[src/rtl/ssd_scan_ctrl_if.sv]
// ----------------------------------------------------------------------------
// ssd_scan_ctrl_if
//   Bus between a display-data producer and the seven-segment scan scheduler.
//   master : producer side (drives enable, load strobe and display data;
//            observes the scan outputs).
//   slave  : scheduler side (ssd_scan_ctrl).
//   Signals:
//     ssd_scan_ctrl_en          1   scan enable
//     ssd_scan_ctrl_load        1   1-cycle strobe, capture data/dp/mask
//     ssd_scan_ctrl_data        32  8 nibbles, digit k = data[4k+3:4k]
//     ssd_scan_ctrl_dp          8   decimal-point request per digit
//     ssd_scan_ctrl_mask        8   digit enable per digit
//     ssd_scan_ctrl_nibble      4   nibble of the current digit
//     ssd_scan_ctrl_dp_out      1   dp request of the current digit
//     ssd_scan_ctrl_an          8   anodes, active-low
//     ssd_scan_ctrl_frame_done  1   pulse at end of digit 7 slot
//     ssd_scan_ctrl_pending     1   shadow holds data not yet applied
// ----------------------------------------------------------------------------
interface ssd_scan_ctrl_if;
   logic        ssd_scan_ctrl_en;
   logic        ssd_scan_ctrl_load;
   logic [31:0] ssd_scan_ctrl_data;
   logic [7:0]  ssd_scan_ctrl_dp;
   logic [7:0]  ssd_scan_ctrl_mask;
   logic [3:0]  ssd_scan_ctrl_nibble;
   logic        ssd_scan_ctrl_dp_out;
   logic [7:0]  ssd_scan_ctrl_an;
   logic        ssd_scan_ctrl_frame_done;
   logic        ssd_scan_ctrl_pending;

   modport master (
      output ssd_scan_ctrl_en, ssd_scan_ctrl_load, ssd_scan_ctrl_data,
             ssd_scan_ctrl_dp, ssd_scan_ctrl_mask,
      input  ssd_scan_ctrl_nibble, ssd_scan_ctrl_dp_out, ssd_scan_ctrl_an,
             ssd_scan_ctrl_frame_done, ssd_scan_ctrl_pending
   );

   modport slave (
      input  ssd_scan_ctrl_en, ssd_scan_ctrl_load, ssd_scan_ctrl_data,
             ssd_scan_ctrl_dp, ssd_scan_ctrl_mask,
      output ssd_scan_ctrl_nibble, ssd_scan_ctrl_dp_out, ssd_scan_ctrl_an,
             ssd_scan_ctrl_frame_done, ssd_scan_ctrl_pending
   );
endinterface

[src/rtl/ssd_scan_ctrl.sv]
// ----------------------------------------------------------------------------
// ssd_scan_ctrl
//   Time-multiplexing scheduler for an 8-digit seven-segment display. Cycles
//   the anodes one digit at a time, with an all-off blanking gap before every
//   digit to suppress ghosting. Display data is double-buffered: loads go to
//   a shadow copy which becomes active at the frame boundary (end of digit 7).
//   Ports:
//     ssd_scan_ctrl_clk  in   system clock
//     ssd_scan_ctrl_rst  in   asynchronous reset, active-high
//     bus                     ssd_scan_ctrl_if.slave (see interface header)
//   Parameters:
//     refresh_div   clocks each digit is driven per slot (>= 1)
//     blank_cycles  clocks all anodes are off before each digit slot (>= 1)
// ----------------------------------------------------------------------------
module ssd_scan_ctrl #(
   parameter int unsigned refresh_div  = 100000,
   parameter int unsigned blank_cycles = 1000
) (
   input  logic           ssd_scan_ctrl_clk,
   input  logic           ssd_scan_ctrl_rst,
   ssd_scan_ctrl_if.slave bus
);

   typedef enum logic [1:0] {
      IDLE  = 2'd0,
      BLANK = 2'd1,
      DRIVE = 2'd2
   } state_e;

   localparam logic [31:0] blank_last = 32'(blank_cycles - 1);
   localparam logic [31:0] drive_last = 32'(refresh_div - 1);

   state_e      state_q;
   logic [31:0] timer_q;
   logic [2:0]  idx_q;

   logic [31:0] act_data_q, shd_data_q;
   logic [7:0]  act_dp_q, shd_dp_q;
   logic [7:0]  act_mask_q, shd_mask_q;
   logic        pending_q;

   logic [3:0]  nibble_q;
   logic        dp_out_q;
   logic [7:0]  an_q;
   logic        frame_done_q;

   logic [31:0] act_data_d;
   logic [7:0]  act_dp_d;
   logic [7:0]  act_mask_d;
   logic        pending_d;
   logic        commit;
   logic        load_direct;
   logic [2:0]  idx_next;

   // Frame boundary: last clock of the digit 7 drive slot while still enabled.
   assign commit = bus.ssd_scan_ctrl_en && (state_q == DRIVE) &&
                   (idx_q == 3'd7) && (timer_q == drive_last);

   // A load goes straight to the active copy when nothing is being displayed
   // (IDLE) or when it coincides with the commit, so it is never lost.
   assign load_direct = bus.ssd_scan_ctrl_load && ((state_q == IDLE) || commit);

   // Digit index wraps 7 -> 0 naturally in 3 bits.
   assign idx_next = idx_q + 3'd1;

   // NOTE: every always_comb output gets a default first, so no path leaves a
   // value unassigned and no latch is inferred.
   always_comb begin
      act_data_d = act_data_q;
      act_dp_d   = act_dp_q;
      act_mask_d = act_mask_q;
      pending_d  = pending_q;

      if (load_direct) begin
         act_data_d = bus.ssd_scan_ctrl_data;
         act_dp_d   = bus.ssd_scan_ctrl_dp;
         act_mask_d = bus.ssd_scan_ctrl_mask;
      end else if (commit) begin
         act_data_d = shd_data_q;
         act_dp_d   = shd_dp_q;
         act_mask_d = shd_mask_q;
      end

      if (load_direct || commit) begin
         pending_d = 1'b0;
      end else if (bus.ssd_scan_ctrl_load) begin
         pending_d = 1'b1;
      end
   end

   // NOTE: all sequential state uses non-blocking assignments so every
   // register samples pre-edge values regardless of statement order.
   always_ff @(posedge ssd_scan_ctrl_clk or posedge ssd_scan_ctrl_rst) begin
      if (ssd_scan_ctrl_rst) begin
         state_q      <= IDLE;
         timer_q      <= '0;
         idx_q        <= '0;
         act_data_q   <= '0;
         act_dp_q     <= '0;
         act_mask_q   <= '0;
         shd_data_q   <= '0;
         shd_dp_q     <= '0;
         shd_mask_q   <= '0;
         pending_q    <= 1'b0;
         nibble_q     <= '0;
         dp_out_q     <= 1'b0;
         an_q         <= 8'hFF;
         frame_done_q <= 1'b0;
      end else begin
         act_data_q   <= act_data_d;
         act_dp_q     <= act_dp_d;
         act_mask_q   <= act_mask_d;
         pending_q    <= pending_d;
         frame_done_q <= 1'b0;

         if (bus.ssd_scan_ctrl_load) begin
            shd_data_q <= bus.ssd_scan_ctrl_data;
            shd_dp_q   <= bus.ssd_scan_ctrl_dp;
            shd_mask_q <= bus.ssd_scan_ctrl_mask;
         end

         if (!bus.ssd_scan_ctrl_en) begin
            state_q <= IDLE;
            idx_q   <= '0;
            timer_q <= '0;
            an_q    <= 8'hFF;
         end else begin
            unique case (state_q)
               IDLE: begin
                  state_q  <= BLANK;
                  timer_q  <= '0;
                  idx_q    <= '0;
                  an_q     <= 8'hFF;
                  nibble_q <= act_data_d[3:0];
                  dp_out_q <= act_dp_d[0];
               end

               BLANK: begin
                  if (timer_q == blank_last) begin
                     state_q <= DRIVE;
                     timer_q <= '0;
                     // A masked digit keeps its slot timing but stays dark.
                     an_q    <= act_mask_d[idx_q] ? ~(8'b1 << idx_q) : 8'hFF;
                  end else begin
                     timer_q <= timer_q + 32'd1;
                  end
               end

               DRIVE: begin
                  if (timer_q == drive_last) begin
                     state_q      <= BLANK;
                     timer_q      <= '0;
                     idx_q        <= idx_next;
                     an_q         <= 8'hFF;
                     // Uses the post-commit copy so digit 0 of a new frame
                     // already shows freshly committed data.
                     nibble_q     <= act_data_d[{idx_next, 2'b00} +: 4];
                     dp_out_q     <= act_dp_d[idx_next];
                     frame_done_q <= (idx_q == 3'd7);
                  end else begin
                     timer_q <= timer_q + 32'd1;
                  end
               end

               default: begin
                  state_q <= IDLE;
                  timer_q <= '0;
                  idx_q   <= '0;
                  an_q    <= 8'hFF;
               end
            endcase
         end
      end
   end

   assign bus.ssd_scan_ctrl_nibble     = nibble_q;
   assign bus.ssd_scan_ctrl_dp_out     = dp_out_q;
   assign bus.ssd_scan_ctrl_an         = an_q;
   assign bus.ssd_scan_ctrl_frame_done = frame_done_q;
   assign bus.ssd_scan_ctrl_pending    = pending_q;

endmodule

[src/flat_wrapper.sv]
// flat-port wrapper written by rule: the top's interface ports become plain ports
module ssd_scan_ctrl_flat 
#(
   parameter int unsigned refresh_div  = 100000,
   parameter int unsigned blank_cycles = 1000
)
  (ssd_scan_ctrl_clk, ssd_scan_ctrl_rst, bus_ssd_scan_ctrl_en, bus_ssd_scan_ctrl_load, bus_ssd_scan_ctrl_data, bus_ssd_scan_ctrl_dp, bus_ssd_scan_ctrl_mask, bus_ssd_scan_ctrl_nibble, bus_ssd_scan_ctrl_dp_out, bus_ssd_scan_ctrl_an, bus_ssd_scan_ctrl_frame_done, bus_ssd_scan_ctrl_pending);
  ssd_scan_ctrl_if bus_i ();
  input  logic ssd_scan_ctrl_clk;
  input  logic ssd_scan_ctrl_rst;
  input wire logic [$bits(bus_i.ssd_scan_ctrl_en)-1:0] bus_ssd_scan_ctrl_en;
  input wire logic [$bits(bus_i.ssd_scan_ctrl_load)-1:0] bus_ssd_scan_ctrl_load;
  input wire logic [$bits(bus_i.ssd_scan_ctrl_data)-1:0] bus_ssd_scan_ctrl_data;
  input wire logic [$bits(bus_i.ssd_scan_ctrl_dp)-1:0] bus_ssd_scan_ctrl_dp;
  input wire logic [$bits(bus_i.ssd_scan_ctrl_mask)-1:0] bus_ssd_scan_ctrl_mask;
  output wire logic [$bits(bus_i.ssd_scan_ctrl_nibble)-1:0] bus_ssd_scan_ctrl_nibble;
  output wire logic [$bits(bus_i.ssd_scan_ctrl_dp_out)-1:0] bus_ssd_scan_ctrl_dp_out;
  output wire logic [$bits(bus_i.ssd_scan_ctrl_an)-1:0] bus_ssd_scan_ctrl_an;
  output wire logic [$bits(bus_i.ssd_scan_ctrl_frame_done)-1:0] bus_ssd_scan_ctrl_frame_done;
  output wire logic [$bits(bus_i.ssd_scan_ctrl_pending)-1:0] bus_ssd_scan_ctrl_pending;
  assign bus_i.ssd_scan_ctrl_en = bus_ssd_scan_ctrl_en;
  assign bus_i.ssd_scan_ctrl_load = bus_ssd_scan_ctrl_load;
  assign bus_i.ssd_scan_ctrl_data = bus_ssd_scan_ctrl_data;
  assign bus_i.ssd_scan_ctrl_dp = bus_ssd_scan_ctrl_dp;
  assign bus_i.ssd_scan_ctrl_mask = bus_ssd_scan_ctrl_mask;
  assign bus_ssd_scan_ctrl_nibble = bus_i.ssd_scan_ctrl_nibble;
  assign bus_ssd_scan_ctrl_dp_out = bus_i.ssd_scan_ctrl_dp_out;
  assign bus_ssd_scan_ctrl_an = bus_i.ssd_scan_ctrl_an;
  assign bus_ssd_scan_ctrl_frame_done = bus_i.ssd_scan_ctrl_frame_done;
  assign bus_ssd_scan_ctrl_pending = bus_i.ssd_scan_ctrl_pending;
  ssd_scan_ctrl #(.refresh_div(refresh_div), .blank_cycles(blank_cycles)) u_core (.ssd_scan_ctrl_clk(ssd_scan_ctrl_clk), .ssd_scan_ctrl_rst(ssd_scan_ctrl_rst), .bus(bus_i));
endmodule
[config.mk]
export PLATFORM = ihp-sg13g2
export DESIGN_NAME = ssd_scan_ctrl_flat
export DESIGN_NICKNAME = d
export VERILOG_FILES = /design/src/rtl/ssd_scan_ctrl_if.sv /design/src/rtl/ssd_scan_ctrl.sv /design/src/flat_wrapper.sv
export SDC_FILE = /design/constraint.sdc
export NUM_CORES = 1
export LEC_CHECK = 0
export BUFFER_PORTS_ARGS = -buffer_cell sg13g2_buf_2
export CAP_MARGIN = 20
export CORE_AREA = 20 20 214 217
export DETAILED_ROUTE_END_ITERATION = 16
export DIE_AREA = 0 0 234 237
export PLACE_DENSITY = 0.55
export SLEW_MARGIN = 20
export SYNTH_ARGS = -nofsm -noshare
export SYNTH_HDL_FRONTEND = slang
export SYNTH_SLANG_ARGS = --single-unit
[constraint.sdc]
create_clock -name ssd_scan_ctrl_clk -period 4.1 [get_ports ssd_scan_ctrl_clk]
set_clock_uncertainty 0.2 [all_clocks]
set_input_delay 0.205 -clock ssd_scan_ctrl_clk [delete_from_list [all_inputs] [get_ports ssd_scan_ctrl_clk]]
set_output_delay 0.205 -clock ssd_scan_ctrl_clk [all_outputs]
set_load 0.02 [all_outputs]
# After elaboration in Yosys (flattened, before gate mapping)
# Cells that the tools add are included.
# Widths: inputs -> output; s select.
dict set report word_totals {
  regBits 148
  latch_bits 0
  ramBits 0
  rom_bits 0
  input_bits 52
  memories 0
}
dict set report classes {
  n_div 0
  n_addsub 2
  mul 0
  mux 35
  n_bitwise 1
  magnitude_cmp 2
  reduce_logical 12
  shifts 2
  eq_ne 9
}
# op count
set ops {}
lappend ops {{$mux 32} 5}
lappend ops {{$mux 8} 8}
lappend ops {{$pmux 32 s2} 1}
lappend ops {{$add 32x1->32 const B} 1}
lappend ops {{$eq 32x10->1 const B} 1}
lappend ops {{$eq 32x17->1 const B} 1}
lappend ops {{$shiftx 32x6->4} 1}
lappend ops {{$pmux 8 s2} 1}
lappend ops {{$lt 3x4->1 const B} 2}
lappend ops {{$mux 1} 8}
lappend ops {{$not 8->8} 1}
lappend ops {{$pmux 4 s2} 1}
lappend ops {{$shl 1x3->8 const A} 1}
lappend ops {{$bmux 1 s3} 2}
lappend ops {{$mux 2} 3}
lappend ops {{$mux 3} 2}
lappend ops {{$pmux 2 s3} 1}
lappend ops {{$pmux 3 s2} 1}
lappend ops {{$logic_and 1x1->1} 4}
lappend ops {{$mux 4} 1}
lappend ops {{$ne 2x2->1 const B} 2}
lappend ops {{$reduce_and 2->1} 2}
lappend ops {{$reduce_bool 2->1} 2}
lappend ops {{$add 3x1->3 const B} 1}
lappend ops {{other kinds (9)} 10}

# Logic depth before layout (Yosys ltp)
# Gate-level depths: netlist of run 1.
dict set report logic_depth {
  word_depth 13
  ltp_mapped 12
  mapped_depth_nobuf 8
}

# Worst setup path after synthesis of run 1
# No wires, ideal clock.
dict set report synth_timing {
  kind {reg2reg}
  start {reg u_core.timer_q[3]}
  end {reg u_core.timer_q[31]}
  stages_incl_launch_ff 11
  setup_slack_ns 2.222
  arrival_time_ns 1.558
  synth_period_minus_slack_ns 1.878
  cell_sequence {dfrbpq_1 > nand4_1 > or4_1 > buf_4 > nor4_2 > nand4_1 > buf_4 > nor3_2 > nand4_1 > xor2_1 > nor2_2}
}
dict set report synth_between {
  elab_chain_len 4
  elab_cells_between_ends 7
  cone_classes {add/sub (1); eq/ne (2); mux (4)}
}
# item line_no
set synth_lines {}
lappend synth_lines {{from (decl)} ssd_scan_ctrl.sv:34} ;# logic [31:0] timer_q;
lappend synth_lines {{from (signal assigned)} ssd_scan_ctrl.sv:145} ;# timer_q <= timer_q + 32'd1;
lappend synth_lines {{from (signal assigned)} ssd_scan_ctrl.sv:161} ;# timer_q <= timer_q + 32'd1;
lappend synth_lines {{$add 32x1->32, or another cell as far along} {ssd_scan_ctrl.sv:145, ssd_scan_ctrl.sv:161}}
lappend synth_lines {{$mux 32 (on tied branches)} {ssd_scan_ctrl.sv:150, ssd_scan_ctrl.sv:139}}
lappend synth_lines {{$pmux 32 s2 (*)} ssd_scan_ctrl.sv:128} ;# unique case (state_q)
lappend synth_lines {{$mux 32 (*)} ssd_scan_ctrl.sv:122} ;# if (!bus.ssd_scan_ctrl_en) begin
# Mark *: on every way between the ends. The rest lies on a longest branch, timed or not.
# A chain may end at the register's enable or synchronous reset.

# Worst setup path in the final report of run 1
dict set report layout_timing {
  start {reg u_core.idx_q[1]}
  end {reg u_core.nibble_q[1], in the netlist u_core.bus.ssd_scan_ctrl_nibble[1]}
}
dict set report layout_between {
  elab_chain_len 9
  elab_cells_between_ends 11
  cone_classes {add/sub (1); eq/ne (1); shift (1); mux (4); reduce/logical (4)}
}
# item line_no
set layout_lines {}
lappend layout_lines {{from (decl)} ssd_scan_ctrl.sv:35} ;# logic [2:0] idx_q;
lappend layout_lines {{from (signal assigned)} ssd_scan_ctrl.sv:153} ;# idx_q <= idx_next;
lappend layout_lines {{$eq 3x3->1} ssd_scan_ctrl.sv:57} ;# (idx_q == 3'd7) && (timer_q == drive_last);
lappend layout_lines {{$logic_and 1x1->1} ssd_scan_ctrl.sv:56} ;# assign commit = bus.ssd_scan_ctrl_en && (state_q == DRIVE) &&
lappend layout_lines {{$logic_and 1x1->1} ssd_scan_ctrl.sv:57}
lappend layout_lines {{$logic_or 1x1->1} ssd_scan_ctrl.sv:61} ;# assign load_direct = bus.ssd_scan_ctrl_load && ((state_q == IDLE) || commit);
lappend layout_lines {{$logic_and 1x1->1} ssd_scan_ctrl.sv:61}
lappend layout_lines {{$mux 32} ssd_scan_ctrl.sv:74} ;# if (load_direct) begin
lappend layout_lines {{$shiftx 32x6->4} ssd_scan_ctrl.sv:157} ;# nibble_q <= act_data_d[{idx_next, 2'b00} +: 4];
lappend layout_lines {{$mux 4} ssd_scan_ctrl.sv:150} ;# if (timer_q == drive_last) begin
lappend layout_lines {{$pmux 4 s2 (*)} ssd_scan_ctrl.sv:128}
lappend layout_lines {{to (signal assigned)} ssd_scan_ctrl.sv:134} ;# nibble_q <= act_data_d[3:0];
lappend layout_lines {{to (signal assigned)} ssd_scan_ctrl.sv:157}
lappend layout_lines {{to (decl)} ssd_scan_ctrl.sv:42} ;# logic [3:0] nibble_q;
# Mark *: on every way between the ends. The rest lies on a longest branch, timed or not. The select of a mux whose other input is x is not followed.

==> results of run 1 <==
-- per-stage QoR --
stage | instances | utilization (%) | hold slack, ns | cell area (µm²) | setup slack (ns)
2_1_floorplan | 727 | - | 0.0604 | 13700 | 0.964
3_3_place_gp | 816 | 38.5 | 0.0733 | 14400 | 1.52
3_5_place_dp | 816 | 38.5 | 0.0782 | 14400 | 1.42
4_1_cts | 928 | 45.0 | 0.0850 | 16800 | 1.40
5_1_grt | 928 | 45.0 | 0.107 | 16800 | 1.17
6_report | 928 | 45.0 | 0.0771 | 16800 | 1.39
-- area by class of cell --
cell class	instances	area, µm²
inverter	40	220
clock inverter	12	65.3
timing repair buffer	192	1980
fill	2213	20500
sequential	148	7250
multi-input combinational	487	5760
clock buffer	49	1500
-- layer usage --
metal   share of wire (%)  vias up  global-route usage [%]
Metal3                 47       64                    11.3
Metal5              0.011        -                       0
Metal2                 52     2670                    15.6
Metal4                1.3        2                       0
Metal1                  -     3052                       -
-- sequential cells by signal (all words and copies together), names as in the netlist, 3 cells and up --
signal,cells
u_core.act_mask_q,8
u_core.act_dp_q,8
u_core.shd_data_q,32
u_core.timer_q,32
u_core.bus.ssd_scan_ctrl_an,8
u_core.bus.ssd_scan_ctrl_nibble,4
u_core.shd_dp_q,8
u_core.shd_mask_q,8
u_core.idx_q,3
u_core.act_data_q,32
-- cells in the final DEF, fill, tap and decap left out, types with 33 or more instances in the layout --
cell	Yosys	routed
dfrbpq_1	148	148
mux2_1	99	99
buf_1	28	74
buf_2	19	67
nor2_1	53	53
nand2_1	52	52
inv_1	39	51
dlygate4sd3_1	0	51
o21ai_1	45	45
buf_8	0	33
-- cell families (layout without fill, tap and decap cells) --
group	count (synthesis)	in the layout	share of synthesized area, %
simple gates	246	246	16.2
flops	148	148	53.0
compound gates	105	105	7.84
mux	105	105	14.8
buf+inv	92	293	4.88
xor+xnor	31	31	3.29
-- tightest hold or removal path, cell delays in order, from the launching register on --
cell	delay, ns
dfrbpq_1	0.17
nand2_1	0.03
nand2_1	0.04
-- final timing paths --
path / end
hold reg to reg: u_core.bus.ssd_scan_ctrl_an[4]$_DFFE_PP1P_
hold / removal: u_core.bus.ssd_scan_ctrl_an[4]$_DFFE_PP1P_
setup / recovery: u_core.bus.ssd_scan_ctrl_nibble[1]$_DFFE_PP0P_
min in group asynchronous: u_core.shd_mask_q[6]$_DFFE_PP0P_
setup reg to reg: u_core.bus.ssd_scan_ctrl_nibble[1]$_DFFE_PP0P_
max in group asynchronous: u_core.shd_dp_q[7]$_DFFE_PP0P_
-- power breakdown --
part           internal [mW]  total [mW]  switching (mW)
Clock                   1.16        1.67           0.509
Combinational          0.421       0.838           0.416
Sequential              2.37        2.46          0.0860
-- timing repair --
action | CTS | global route
endpoints found under the setup margin | 0 | 0
hold endpoints to repair | 112 | 0
hold buffers | 51 | 0
==> key figures, run 1 <==
Worst hold path
  • HP Class: flop to flop
  • Worst hold start: u_core.bus.ssd_scan_ctrl_an[4]$_DFFE_PP1P_
  • Worst Hold Path Cells: 2

Route
  • Via Count: 5788
  • Final WL: 27200 µm
  • Metal3 wire len: 12800 µm
  • ANT nets after route: 0
  • Vias per inst: 6.24
  • 1st-iter DRT viols: 204
  • Metal4 WL: 355 µm
  • Detailed Routing Iterations Pass 1: 4
  • Drt drc: 0
  • Wl on Metal2: 14100 µm
  • Routed len/inst: 29.3 µm

Floorplan
  • Die area: 0.0555 mm²
  • Core area: 0.0373 mm²
  • Die X: 234 µm
  • Initial Util: 36.7%
  • Die Ht: 237 µm
  • TAP cells: 0
  • Top-Level Pins: 67
  • Row count: 51

STA
  • RSZ-0062 raised after global routing: no
  • Setup TNS: 0 ns
  • Max-fanout violation count: 1
  • Max Fclk: 369 MHz
  • Slew HR: 83.5%
  • Final period utilization: 66.0%
  • Setup Viol. Count Final: 0
  • Min cycle time layout: 2.71 ns
  • Final Hold Viols: 0
  • Count of final max-slew check failures: 0
  • Least-Margin Pin Slew: 0.415 ns

Worst setup path
  • Crit path DAT: 2.76 ns
  • Worst path max stage delay: 0.35 ns
  • Critical-path top delay cell: nand3_1
  • Worst Path Max Fanout: 8
  • Worst setup path start: u_core.idx_q[1]$_DFFE_PP0P_
  • Worst-case reg-to-reg path depth: 11
  • Worst path top cell family by delay: simple AND/OR/NAND/NOR gates
  • Reg-to-reg startpoint: u_core.idx_q[1]$_DFFE_PP0P_
  • CP Launch Type: flop
  • WS Path Type: flop to flop
  • WP depth: 11
  • R2R setup slack: 1.39 ns
  • Critical Path RT: 4.15 ns
  • WP buf/inv: 3
  • Crit path cell chain: nand3_1 > nor2_1 > buf_1 > nand3_1 > buf_1 > buf_1 > o21ai_1 > nand3_1 > a221oi_1 > or3_1 > o21ai_1
  • Critical Path Sink Type: flop

Logic synthesis
  • #FFs+latches synth: 148
  • Biggest area consumer among synthesized cells: dfrbpq_1
  • Count leader, synth: dfrbpq_1
  • Synth top area share: 53.0%
  • Mapped Avg Cell Area: 18.8 µm²
  • Cell area after synthesis: 0.0137 mm²
  • Largest cells by area after synthesis: dfrbpq_1 (53%), mux2_1 (13%), o21ai_1 (3.0%), nor2_1 (2.8%), nand2_1 (2.8%)
  • Cells after Synth: 727
  • Main flop type after synthesis: dfrbpq_1
  • Seq/Total Area, Yosys: 53.0%
  • Yosys cell types: 35
  • Top cells by count, synth: dfrbpq_1 (148), mux2_1 (99), nor2_1 (53)
  • Synth Net Count: 779
  • Total number of yosys warnings: 1

Clocking
  • CTS buffer count: 49
  • CTS tree: done
  • Number of H-tree levels: 5
  • Clock latency on the worst-skew pair: 0.37 ns
  • Clk Tree Root Cell: buf_8
  • Setup Buffers After CTS: 0
  • Clock transition at path regs: 0.03 ns
  • Post-cts resize count: 0
  • CTS Buffer Depth: 3
  • Sink Count: 148

Outcome
  • Status: finished with violations
  • Failing checks: fanout limit

Placed design
  • Final GP Congestion: 0.504
  • Post-DP HPWL: 20900 µm
  • Port-buffer cells: 66

Final layout
  • Share of layout cells above drive strength 1: 13.8%
  • Area Growth Syn to Fin: 22.7%
  • Final net count: 970
  • Ant diodes: 0

GRT
  • Wire length of the first global-routing pass: 41900 µm
  • Largest net degree at the start of global routing: 17
  • Vias in the first global route: 6290
  • GRT Util Overall: 6.60%
  • Initial antenna violation count: 0
  • Grt total ovfl: 0

Job
  • Max Cap Viol: 0

Pwr
  • Leakage: 1390 nW
  • Power per cell area: 296 mW/mm²
  • Maximum vdd drop: 0.00681 V
  • Pwr Total: 4.97 mW
Note: power is estimated with default switching activity, not from simulation.
==> run 2, diff against run 1 <==
==> constraint.sdc (replaced) <==
create_clock -name ssd_scan_ctrl_clk -period 2.7 [get_ports ssd_scan_ctrl_clk]
set_clock_uncertainty 0.2 [all_clocks]
set_input_delay 0.135 -clock ssd_scan_ctrl_clk [delete_from_list [all_inputs] [get_ports ssd_scan_ctrl_clk]]
set_output_delay 0.135 -clock ssd_scan_ctrl_clk [all_outputs]
set_load 0.02 [all_outputs]
==> key figures, run 2 (synthesis gave the netlist of run 1 again) <==
Clocking
  • Number of H-tree levels: 5 (unchanged)
  • Setup Buffers After CTS: 0 (unchanged)
  • CTS Buffer Depth: 3 (unchanged)
  • Clk Tree Root Cell: buf_8
  • CTS tree: done
  • Sink Count: 148 (unchanged)
  • Clock transition at path regs: 0.03 ns (about the same)
  • Clock latency on the worst-skew pair: 0.38 ns (about the same)
  • CTS buffer count: 49 (unchanged)

Final layout
  • Fillers: 2219 (+0.27%)
  • Share of layout cells above drive strength 1: 14.2% (+0.37 points)
  • Largest regs: u_core.act_data_q: 32 flops, u_core.shd_data_q: 32 flops, u_core.timer_q: 32 flops
  • Commonest non-fill, non-tap cell in the layout: dfrbpq_1
  • Area Growth Syn to Fin: 23.7%
  • Ant diodes: 0 (unchanged)
  • Final net count: 981 (+1.1%)
  • Fin area: 0.0169 mm² (+0.89%)
  • Most frequent cells in the layout: dfrbpq_1 (148), mux2_1 (99), buf_1 (76)
  • Finished Layout Cells: 939 (+1.2%)

Outcome
  • Status: finished with violations
  • Failing checks: fanout limit

Pwr
  • Leakage: 1380 nW (-0.40%)
  • Power per cell area: 447 mW/mm² (+51%)
  • Pwr Total: 7.57 mW (+52%)
  • Maximum vdd drop: 0.00725 V (+6.4%)

Worst setup path
  • Crit path DAT: 2.46 ns (-0.30 ns)
  • Worst Path Max Fanout: 8 (unchanged)
  • Reg-to-reg startpoint: u_core.timer_q[0]$_DFF_PP0_
  • Worst setup path start: u_core.timer_q[0]$_DFF_PP0_
  • WS Path Type: flop to flop
  • Critical Path RT: 2.74 ns (-1.41 ns)
  • Critical Path Sink Type: flop
  • CP Launch Type: flop

STA
  • Max Fclk: 414 MHz (+12%)
  • Least-Margin Pin Slew: 0.486 ns (+0.0715 ns)
  • Slew HR: 80.6% (-2.9 points)
  • Setup Viol. Count Final: 0 (unchanged)
  • WHS: 0.0814 ns (+0.00426 ns)
  • Final period utilization: 89.5% (+23 points)
  • RSZ-0062 raised after global routing: no
  • Setup TNS: 0 ns (unchanged)
  • Count of final max-slew check failures: 0 (unchanged)
  • Min cycle time layout: 2.42 ns (-0.291 ns)
  • Max-fanout violation count: 1 (unchanged)
  • Final Hold Viols: 0 (unchanged)

Floorplan
  • Die area: 0.0555 mm² (unchanged)
  • Top-Level Pins: 67 (unchanged)
  • Die Ht: 237 µm (unchanged)
  • Core area: 0.0373 mm² (unchanged)
  • Die X: 234 µm (unchanged)
  • Initial Util: 36.7% (unchanged)
  • Row count: 51 (unchanged)
  • TAP cells: 0 (unchanged)

GRT
  • Vias in the first global route: 6373 (+1.3%)
  • Grt total ovfl: 0 (unchanged)
  • Largest net degree at the start of global routing: 17 (unchanged)
  • Initial antenna violation count: 0 (unchanged)
  • GRT Util Overall: 6.66% (+0.066 points)
  • Wire length of the first global-routing pass: 42400 µm (+1.1%)

Route
  • ANT nets after route: 0 (unchanged)
  • Via Count: 5741 (-0.81%)
  • Routed len/inst: 28.9 µm (-1.3%)
  • Detailed Routing Iterations Pass 1: 4 (unchanged)
  • Drt drc: 0 (unchanged)
  • Vias per inst: 6.11 (-2.0%)
  • 1st-iter DRT viols: 225 (+10%)
  • Final WL: 27100 µm (-0.16%)

Placed design
  • Final GP Congestion: 0.502 (-0.40%)
  • Post-DP HPWL: 20700 µm (-1.2%)
  • Port-buffer cells: 66 (unchanged)
  • Cell area after placement: 0.0144 mm² (+0.47%)
  • Dpl cells: 822 (+0.74%)

Job
  • Max Cap Viol: 0 (unchanged)

Worst hold path
  • HP Class: flop to flop
  • Worst hold start: u_core.bus.ssd_scan_ctrl_an[6]$_DFFE_PP1P_
[run 2: cell types whose count changed in the layout (fill, tap and decap cells not counted), sizes merged]
cell | previous run | this run
buf | 190 | 196
dlygate4sd3 | 51 | 56
[run 2: routing by layer]
metal / wire length (µm) / track usage (%)
Metal2: 13800 / 15.6
Metal3: 12900 / 11.5
Metal4: 478 / 0
Metal5: 0 / 0
[run 2: stage by stage]
stage               utilization, %  worst slack (ns)
finish                        45.4             0.283
global route                  45.4            0.0843
CTS                           45.4             0.282
detailed placement            38.7             0.309
global placement              38.7             0.346
floorplan                        -             0.822
[run 2: final timing paths]
| kind | end | slack, ns | depth (start not counted) |
|---|---|---|---|
| hold / removal | u_core.bus.ssd_scan_ctrl_an[6]$_DFFE_PP1P_ | 0.08 | 2 |
| min in group asynchronous | u_core.bus.ssd_scan_ctrl_an[4]$_DFFE_PP1P_ | 0.35 | 4 |
| setup / recovery | u_core.bus.ssd_scan_ctrl_nibble[0]$_DFFE_PP0P_ | 0.28 | 10 |
| hold reg to reg | u_core.bus.ssd_scan_ctrl_an[6]$_DFFE_PP1P_ | 0.08 | 2 |
| setup reg to reg | u_core.bus.ssd_scan_ctrl_nibble[0]$_DFFE_PP0P_ | 0.28 | 10 |
| max in group asynchronous | u_core.shd_data_q[10]$_DFFE_PP0P_ | 1.30 | 6 |
[run 2: final cells by class]
type	count	area, µm²	area share, %
Clock inverter	12	65.3	0.386
Inverter	40	221	1.31
Sequential cell	148	7250	42.8
Clock buffer	49	1500	8.89
Multi-Input combinational cell	487	5760	34.0
Timing Repair Buffer	203	2120	12.6
[run 2: where the power goes]
group | total (mW) | internal [mW] | switching, mW
combinational | 1.30 | 0.664 | 0.639
sequential | 3.73 | 3.61 | 0.124
clock | 2.53 | 1.77 | 0.764
[run 2: critical path, stage by stage, from the launching register on]
cell,delay [ns]
dfrbpq_1,0.22
nand4_1,0.28
nor2_2,0.19
and2_1,0.22
nand3_1,0.15
buf_1,0.22
buf_1,0.24
mux2_1,0.19
mux4_1,0.20
o21ai_1,0.10
o21ai_1,0.08
[run 2: what timing repair did]
item	in CTS	in global routing
resized for setup	0	0
hold buffers	56	0
hold endpoints to repair	133	0
